===== config.mk =====
export PLATFORM = ihp-sg13g2
export DESIGN_NAME = hwag_ckp_gen
export DESIGN_NICKNAME = d
export VERILOG_FILES = /design/src/rtl/hwag_pkg.sv /design/src/rtl/hwag_ckp_phase.sv /design/src/rtl/hwag_ckp_gen.sv
export SDC_FILE = /design/constraint.sdc
export NUM_CORES = 1
export LEC_CHECK = 0
export ABC_AREA = 1
export BUFFER_PORTS_ARGS = -buffer_cell sg13g2_buf_2
export CORE_MARGIN = 20
export CORE_UTILIZATION = 45
export DETAILED_ROUTE_END_ITERATION = 8
export GPL_TIMING_DRIVEN = 0
export PLACE_DENSITY = 0.76
export SLEW_MARGIN = 25
export SYNTH_ARGS = -nofsm -noshare
export SYNTH_HDL_FRONTEND = slang
export SYNTH_SLANG_ARGS = --single-unit

===== constraint.sdc =====
create_clock -name clk -period 2.85 [get_ports clk]
set_clock_uncertainty 0.05 [all_clocks]
set_input_delay 0 -clock clk [delete_from_list [all_inputs] [get_ports clk]]
set_output_delay 0 -clock clk [all_outputs]
set_load 0.02 [all_outputs]

===== src/rtl/hwag_pkg.sv =====
// hwag_pkg
// Shared constants and types for the crank-position (60-2 wheel) path.
// Used by the signal generator (hwag_ckp_gen) and by the capture/sync core.
//   PCNT_WIDTH    : width of the tooth period, in clk cycles per tooth pitch
//   TCNT_WIDTH    : width of the tooth index
//   TEETH_TOTAL   : tooth positions per revolution, missing ones included
//   TEETH_MISSING : missing positions, placed at the end of the revolution
//   PERIOD_MIN    : smallest period that is accepted
package hwag_pkg;

    localparam int PCNT_WIDTH    = 24;
    localparam int TCNT_WIDTH    = 6;
    localparam int TEETH_TOTAL   = 60;
    localparam int TEETH_MISSING = 2;
    localparam int PERIOD_MIN    = 4;

    // Number of physically present teeth; positions at or above this are gaps.
    localparam int TEETH_REAL    = TEETH_TOTAL - TEETH_MISSING;

    typedef enum logic {
        ST_IDLE = 1'b0,
        ST_RUN  = 1'b1
    } hwag_state_t;

endpackage


===== src/rtl/hwag_ckp_phase.sv =====
// hwag_ckp_phase
// Phase counter for one tooth pitch of the crank signal generator.
// Ports:
//   clk         : system clock
//   rst         : synchronous active-high reset
//   clear       : hold the counter at 0 (generator idle)
//   period      : active tooth period P currently being counted
//   period_next : period that applies from the next cycle on
//   wrap        : high in the last cycle of a tooth (cnt == P-1)
//   high_next   : the next cycle lies in the high window (cnt_next < P_next/2)
module hwag_ckp_phase
    import hwag_pkg::*;
(
    input  logic                  clk,
    input  logic                  rst,
    input  logic                  clear,
    input  logic [PCNT_WIDTH-1:0] period,
    input  logic [PCNT_WIDTH-1:0] period_next,
    output logic                  wrap,
    output logic                  high_next
);

    logic [PCNT_WIDTH-1:0] cnt_reg;
    logic [PCNT_WIDTH-1:0] cnt_next;

    always_comb begin
        wrap      = !clear && (cnt_reg == period - PCNT_WIDTH'(1));
        cnt_next  = (clear || wrap) ? '0 : cnt_reg + PCNT_WIDTH'(1);
        // Compared against the period of the next cycle so that the first
        // cycle of a tooth already uses a freshly loaded period.
        high_next = cnt_next < (period_next >> 1);
    end

    always_ff @(posedge clk) begin
        if (rst) begin
            cnt_reg <= '0;
        end else begin
            cnt_reg <= cnt_next;
        end
    end

endmodule


===== src/rtl/hwag_ckp_gen.sv =====
// hwag_ckp_gen
// Synthetic 60-2 crank position sensor waveform generator with a
// programmable tooth pitch. Teeth are high for floor(P/2) cycles and low for
// the remainder; the missing positions at the end of the revolution stay low.
// Ports:
//   clk         : system clock
//   rst         : synchronous active-high reset
//   ena         : run request, sampled at tooth boundaries while running
//   period_in   : requested tooth pitch in clk cycles
//   period_load : one-cycle strobe writing period_in to the shadow register
//   ckp_out     : generated sensor signal (tooth = high)
//   tooth_num   : current tooth position 0..TEETH_TOTAL-1
//   rev_strobe  : one-cycle pulse with the rising edge of tooth 0
//   running     : generator active
//   load_err    : one-cycle pulse after a rejected load (period_in < PERIOD_MIN)
module hwag_ckp_gen
    import hwag_pkg::*;
(
    input  logic                  clk,
    input  logic                  rst,
    input  logic                  ena,
    input  logic [PCNT_WIDTH-1:0] period_in,
    input  logic                  period_load,
    output logic                  ckp_out,
    output logic [TCNT_WIDTH-1:0] tooth_num,
    output logic                  rev_strobe,
    output logic                  running,
    output logic                  load_err
);

    hwag_state_t           state_reg, state_next;
    logic [PCNT_WIDTH-1:0] shadow_reg, shadow_next;
    logic [PCNT_WIDTH-1:0] period_reg, period_next;
    logic [TCNT_WIDTH-1:0] idx_reg, idx_next;

    logic                  ckp_reg, ckp_next;
    logic [TCNT_WIDTH-1:0] tooth_reg, tooth_next;
    logic                  strobe_reg, strobe_next;
    logic                  running_reg, running_next;
    logic                  load_err_reg, load_err_next;

    logic                  load_ok;
    logic [PCNT_WIDTH-1:0] eff_period;
    logic                  wrap;
    logic                  high_next;
    logic                  run_next;

    hwag_ckp_phase u_phase (
        .clk         (clk),
        .rst         (rst),
        .clear       (state_reg == ST_IDLE),
        .period      (period_reg),
        .period_next (period_next),
        .wrap        (wrap),
        .high_next   (high_next)
    );

    always_comb begin
        load_ok       = period_load && (period_in >= PCNT_WIDTH'(PERIOD_MIN));
        load_err_next = period_load && !load_ok;
        // A valid load bypasses the shadow register so it can take effect on
        // the very next tooth (or start) without a one-cycle penalty.
        eff_period    = load_ok ? period_in : shadow_reg;
        shadow_next   = eff_period;

        state_next  = state_reg;
        period_next = period_reg;
        idx_next    = idx_reg;

        case (state_reg)
            ST_IDLE: begin
                idx_next = '0;
                if (ena && (eff_period >= PCNT_WIDTH'(PERIOD_MIN))) begin
                    state_next  = ST_RUN;
                    period_next = eff_period;
                end
            end
            ST_RUN: begin
                // ena and the period are only honoured at tooth boundaries,
                // so every tooth is emitted complete.
                if (wrap) begin
                    if (!ena) begin
                        state_next = ST_IDLE;
                        idx_next   = '0;
                    end else begin
                        period_next = eff_period;
                        idx_next    = (idx_reg == TCNT_WIDTH'(TEETH_TOTAL - 1))
                                      ? '0 : idx_reg + TCNT_WIDTH'(1);
                    end
                end
            end
            default: begin
                state_next = ST_IDLE;
                idx_next   = '0;
            end
        endcase

        // Outputs are decoded from next-state values and registered, so they
        // line up with the state they describe.
        run_next     = (state_next == ST_RUN);
        running_next = run_next;
        tooth_next   = run_next ? idx_next : '0;
        ckp_next     = run_next && high_next
                       && (idx_next < TCNT_WIDTH'(TEETH_REAL));
        strobe_next  = run_next && (idx_next == '0)
                       && ((state_reg == ST_IDLE) || wrap);
    end

    always_ff @(posedge clk) begin
        if (rst) begin
            state_reg    <= ST_IDLE;
            shadow_reg   <= '0;
            period_reg   <= '0;
            idx_reg      <= '0;
            ckp_reg      <= 1'b0;
            tooth_reg    <= '0;
            strobe_reg   <= 1'b0;
            running_reg  <= 1'b0;
            load_err_reg <= 1'b0;
        end else begin
            state_reg    <= state_next;
            shadow_reg   <= shadow_next;
            period_reg   <= period_next;
            idx_reg      <= idx_next;
            ckp_reg      <= ckp_next;
            tooth_reg    <= tooth_next;
            strobe_reg   <= strobe_next;
            running_reg  <= running_next;
            load_err_reg <= load_err_next;
        end
    end

    assign ckp_out    = ckp_reg;
    assign tooth_num  = tooth_reg;
    assign rev_strobe = strobe_reg;
    assign running    = running_reg;
    assign load_err   = load_err_reg;

endmodule


==> results of run 1 <==
## report_power, final
part | switching [µW] | internal, µW
Combinational | 283 | 226
Sequential | 18.9 | 1720
Clock | 403 | 848
Total | 705 | 2800
## routing by layer
metal,vias to the layer above,share of wire [%]
Metal1,3152,-
Metal3,395,38
Metal5,-,0.21
Metal2,2910,53
Metal4,9,9.3
## cells by family after synthesis
kind of cell	count (synthesis)	synth area share (%)
buffers and inverters	133	9.309
AO/OA/AOI/OAI	79	7.385
other	1	0.07106
flip-flops	88	42.21
AND/OR/NAND/NOR	452	37.04
XOR/XNOR	28	3.980
## final cells by class
cell class | count | area [µm²]
Clock inverter | 8 | 43.55
Multi-Input combinational cell | 559 | 5333
Sequential cell | 88 | 4322
Fill cell | 1069 | 7528
Inverter | 108 | 665.9
Buffer | 23 | 342.9
Tie cell | 88 | 638.7
Timing Repair Buffer | 241 | 2526
Clock buffer | 17 | 749.3
## metrics by stage
stage | power (µW) | util [%]
after floorplan | 2000 | -
after global placement | 2086 | 50.46
after detailed placement | 2101 | 51.25
after CTS | 3435 | 62.70
after global routing | 3605 | 66.01
final | 3502 | 66.01
## what timing repair did
item	CTS	global route
gates resized for setup	84	101
pin swaps	58	75
hold buffers	22	1
gates cloned	0	0
hold endpoints to repair	22	1
setup endpoints to repair	62	63
setup buffers	121	83
## critical path: cells and delay by family, from the launching register on
kind            cells  cell delay, ps
simple gates       23            2270
buf+inv             8             790
flops               1             210
compound gates      1              60
## layout by cell type (no fill, tap or decap), types with 8 or more instances in the layout
cell                  synthesis  routed
sg13g2_a22oi_1               15      15
sg13g2_buf_8                  5      12
sg13g2_nor2_1               145     119
sg13g2_dfrbpq_1              88      82
sg13g2_nand3b_1              11      11
sg13g2_buf_2                  0      56
sg13g2_nand4_1               14      14
sg13g2_xnor2_1               24      24
sg13g2_nand2_1              130      96
sg13g2_o21ai_1               32      32
sg13g2_nor2b_1                8       8
sg13g2_nand2b_1              24      24
sg13g2_nor3_2                 8      27
sg13g2_nor2_2                13      39
sg13g2_dlygate4sd3_1          0      23
sg13g2_inv_2                  3      26
sg13g2_a21oi_1               30      24
sg13g2_tiehi                  1      88
sg13g2_nand2_2                6      40
sg13g2_nand3_1               45      45
sg13g2_buf_1                 17     157
sg13g2_and2_1                14      14
sg13g2_buf_16                 2      27
sg13g2_inv_1                103      87
## how the worst max path moves through the flow
stage	from	to	slack [ps]	depth (start not counted)
after floorplan	period_reg[1]	ckp_out	-140	28
after global placement	period_reg[0]	ckp_out	-830	27
after detailed placement	period_reg[0]	ckp_out	-1980	29
after CTS	period_reg[1]	ckp_out	-620	32
after global routing	period_reg[0]	ckp_out	-960	32
final	period_reg[0]	ckp_out	-670	32
==> out/qor.yml, run 1 <==
worst_setup_path:
  worst-endpoint-required_ps: 2980
  worst-path-max-fanout: 4
  timing.critical_path.arrival_ps: 3650
  timing.rr.start: "period_reg[0]"
  critical_path_class: "flip-flop to flip-flop"
  r2r_setup_slack_ps: -670
  setup.worst_path.end_class: "flip-flop"
  reg2reg_to: "ckp_out"
  cp_common_cell: "sg13g2_nand2_2"
  crit_path_max_incr_delay_ps: 210
  r2r_cells: 32
  timing.critical_path.slowest_stage_cell: "sg13g2_dfrbpq_2"
  critPathLaunchType: "flip-flop"
sta:
  final.hold.worst_slack_ps: 27.92
  max_freq_mhz: 284.0
  drv_fanout: 1
  fin_crit_ps: 3521
  final_critical_path_setup_slack_ps: -671.3
  normalized_max_slew_margin_pct: 86.70
  fin_crit_sh_pct: 123.6
  timing.final.hold_violations: 0
  slew_viol_final: 0
  report.final.setup_viol: 51
  worst_slew_pin_slew_ps: 333.5
  setup_repair_after_global_routing_missed_its_margin: "true"
  fin_tns_setup_ps: -8919
global_route:
  antenna_found_initial: 0
  global_route.peak_usage_layer: "Metal2"
  grt_overflow: 0
  grt_util_all_layers_pct: 9.478
  grt_max_degree: 17
  grt_metal3_use_pct: 13.61
  global_route.usage.metal2_pct: 25.34
  first_global_vias: 5968
  grt_first_pass_wirelength_um: 39080
  grt_use_metal4_pct: 0.3958
yosys:
  synth_top_cell_by_area: "sg13g2_dfrbpq_1"
  synth_seq_area_share_pct: 42.21
  ys.flop_type: "sg13g2_dfrbpq_1"
  cell_variety_after_synth: 33
  synth_seq_cells: 88
  syn_area_um2: 10210
  share_of_the_synthesized_area_in_the_top_cell_type_pct: 42.21
  synthMostInstantiatedCell: "sg13g2_nor2_1"
  syn_inst: 781
  synth_top_cells_by_area: "sg13g2_dfrbpq_1 (42%), sg13g2_nor2_1 (10%), sg13g2_nand2_1 (9.2%)"
  ys_warn_count: 1
  cell_types_with_the_highest_counts_after_synthesis: "sg13g2_nor2_1 (145), sg13g2_nand2_1 (130), sg13g2_inv_1 (103)"
  syn_avg_cell_area_um2: 13.08
die:
  placeableCoreArea_um2: 22150
  start_util_pct: 46.11
  die_area_um2: 36350
  tapcells_inserted: 0
  placement_rows: 39
  floorplan.die.height_um: 190.7
  die_width_um: 190.7
  floorplan.io_pins: 38
final_layout:
  post_route_cells_drive_above_1_share_pct: 22.08
  net_total_in_the_final_layout: 1154
  design_area_um2: 14620
  num_antenna_cells: 0
  syn_to_final_growth_pct: 43.15
  post_route_non_filler_standard_cell_count: 1132
clock_tree:
  cts_inserted_buffers: 17
  clk_pin_slew_worst_paths_ps: 30
  clock_sink_count: 88
  insertion_delay_ps: 300
  cts-root-buf: "sg13g2_buf_8"
  clock_tree.buffer_depth: 2
  tritoncts: "done"
  cts.htree.levels: 4
placement:
  buffer_ports.inserted: 35
  detailed_place_hpwl_um: 17160
  gpl.final_weighted_congestion: 0.5017
  post-place-cells: 927
  placed_cell_area_um2: 11350
  dpl_worst_slack_ps: -1979
route:
  wl_metal3_um: 10290
  antenna_left: 0
  detail_route.iter0.violations: 512
  post_drt_via_cell_ratio: 5.712
  first_pass_iters: 5
  detail_route.wl_per_cell_um: 24.04
  routedLengthmetal2_um: 14350
  detailroute.via_count: 6466
  totalWireLength_um: 27220
  post-route-drc-count: 0
  dr_wl_metal4_um: 2518
pwr:
  irDropWorstVdd_mv: 5.038
  power.leakage_uw: 0.5805
  power.density_nw_per_um2: 239.5
worst_hold_path:
  hold_path_depth: 3
  hold_path.class: "input pin to flip-flop"
  timing.hold.worst.start: "period_in[1]"
  min_to: "shadow_reg[1]"
outcome:
  violated_checks: "fanout limit, setup timing"
  status: "finished, violations left"
flow_run:
  max_cap_viol_count: 0
Note: power is estimated with default switching activity, not from simulation.
==> run 2, diff against run 1 <==
Settings changed: BUFFER_PORTS_ARGS -buffer_cell sg13g2_buf_2 to not set, DONT_BUFFER_PORTS set to 1, PLACE_DENSITY 0.76 to 0.74.
==> run 2 against run 1 <==
  * The run still ends with fanout limit, setup timing unresolved
  * Hold slack improved by 38 ps
  * Sequential power is essentially flat
  * Register-to-register slack got worse by 70 ps
  * Non-clock buffer count is 70 lower
  * Critical path type unchanged
  * Largest cell class unchanged
==> out/qor.yml, run 2 (same netlist as run 1, synthesis figures left out) <==
sta:
  final.hold.worst_slack_ps: 65.79
  setup_repair_after_global_routing_missed_its_margin: "true"
  slew_viol_final: 0
  timing.final.hold_violations: 0
  final_critical_path_setup_slack_ps: -737.1
  max_freq_mhz: 278.8
  normalized_max_slew_margin_pct: 85.10
  worst_slew_pin_slew_ps: 373.7
  report.final.setup_viol: 54
  fin_crit_ps: 3587
  drv_fanout: 1
  fin_crit_sh_pct: 125.9
route:
  totalWireLength_um: 26460
  detailroute.via_count: 6096
  detail_route.iter0.violations: 477
  antenna_left: 0
  detail_route.wl_per_cell_um: 24.92
  post_drt_via_cell_ratio: 5.740
  post-route-drc-count: 0
  first_pass_iters: 4
die:
  start_util_pct: 46.11
  placeableCoreArea_um2: 22150
  floorplan.die.height_um: 190.7
  floorplan.io_pins: 38
  die_width_um: 190.7
  placement_rows: 39
  die_area_um2: 36350
  tapcells_inserted: 0
final_layout:
  post_route_cells_drive_above_1_share_pct: 18.93
  leading_cell_type_in_the_layout_fill_and_taps_excluded: "sg13g2_nor2_1"
  post-route-util_pct: 64.76
  net_total_in_the_final_layout: 1084
  nFillCells: 1090
  num_antenna_cells: 0
  syn_to_final_growth_pct: 40.43
  design_area_um2: 14340
  post_route_non_filler_standard_cell_count: 1062
  final_cell_mix: "sg13g2_nor2_1 (118), sg13g2_buf_1 (116), sg13g2_nand2_1 (106), sg13g2_inv_1 (92), sg13g2_tiehi (88)"
global_route:
  grt_util_all_layers_pct: 9.189
  grt_first_pass_wirelength_um: 37460
  grt_overflow: 0
  antenna_found_initial: 0
  first_global_vias: 5612
  grt_max_degree: 17
worst_setup_path:
  critical_path_class: "flip-flop to flip-flop"
  timing.critical_path.arrival_ps: 3710
  setup.worst_path.end_class: "flip-flop"
  worst-endpoint-required_ps: 2970
  critPathLaunchType: "flip-flop"
  crit_path_max_incr_delay_ps: 210
  worst-path-max-fanout: 5
  cp_common_cell: "sg13g2_buf_16"
  timing.critical_path.slowest_stage_cell: "sg13g2_dfrbpq_2"
placement:
  buffer_ports.inserted: 0
  post-place-cells: 892
  gpl.final_weighted_congestion: 0.4693
  detailed_place_hpwl_um: 17010
  placed_cell_area_um2: 11030
clock_tree:
  cts.htree.levels: 4
  clock_sink_count: 88
  clk_pin_slew_worst_paths_ps: 30
  insertion_delay_ps: 300
  cts_inserted_buffers: 17
  cts-root-buf: "sg13g2_buf_8"
  clock_tree.buffer_depth: 2
  tritoncts: "done"
pwr:
  power.leakage_uw: 0.5986
  total_power_uw: 3506
  irDropWorstVdd_mv: 6.981
  power.density_nw_per_um2: 244.4
worst_hold_path:
  hold_path.class: "input pin to flip-flop"
outcome:
  violated_checks: "fanout limit, setup timing"
  status: "finished, violations left"
flow_run:
  max_cap_viol_count: 0
## run 2: per-layer routing
metal	global-route usage, %	wire (µm)
Metal3	13.74	10380
Metal2	24.01	14160
Metal4	0.2474	1875
Metal5	0	36
## run 2: path summary, 6_finish.rpt
| check | startpoint | end | slack (ps) | cells past startpoint |
|---|---|---|---|---|
| setup / recovery | period_reg[0] | ckp_out | -740 | 34 |
| hold / removal | period_load | shadow_reg[11] | 70 | 5 |
| setup reg to reg | period_reg[0] | ckp_out | -740 | 34 |
| hold reg to reg | period_reg[14] | period_reg[14] | 310 | 2 |
## run 2: power by group
group          internal, µW  switching (µW)  total [µW]
Clock                   849             407        1260
Combinational           233             273         506
Sequential             1720            21.1        1740
Total                  2800             701        3510
## run 2: worst max-delay path, delay by kind of cell (launching register included)
| family | cells | cell delay, ps |
|---|---|---|
| xor gates and xnor gates | 1 | 70 |
| DFF | 1 | 210 |
| and+or+nand+nor | 19 | 1990 |
| buffers and inverters | 11 | 890 |
| AOI/OAI and AO/OA | 3 | 280 |
## run 2: layout make-up
class	instances	area [µm²]	area share, %
repair buffers	172	2308	16.09
plain buffers	22	319.3	2.226
inverters	108	673.1	4.693
tie cells	88	638.7	4.453
clock buffers	17	749.3	5.225
clock inverters	8	43.55	0.3036
multi-input cells	559	5291	36.89
flip-flops and latches	88	4320	30.12
## run 2: per-stage QoR
| step | TNS [ps] | setup WS [ps] |
|---|---|---|
| 6_report | -9625 | -737.1 |
| 5_1_grt | -24990 | -1042 |
| 2_1_floorplan | -142.7 | -142.7 |
| 4_1_cts | -7102 | -636.5 |
| 3_3_place_gp | -14770 | -862.3 |
| 3_5_place_dp | -54900 | -2043 |
## run 2: what timing repair did
item | CTS | global route
setup endpoints to repair | 62 | 63
pin swaps | 45 | 59
gates cloned | 0 | 0
endpoints found under the hold margin | 27 | 0
setup buffers | 77 | 71
resized for setup | 92 | 106
hold buffers | 27 | 0
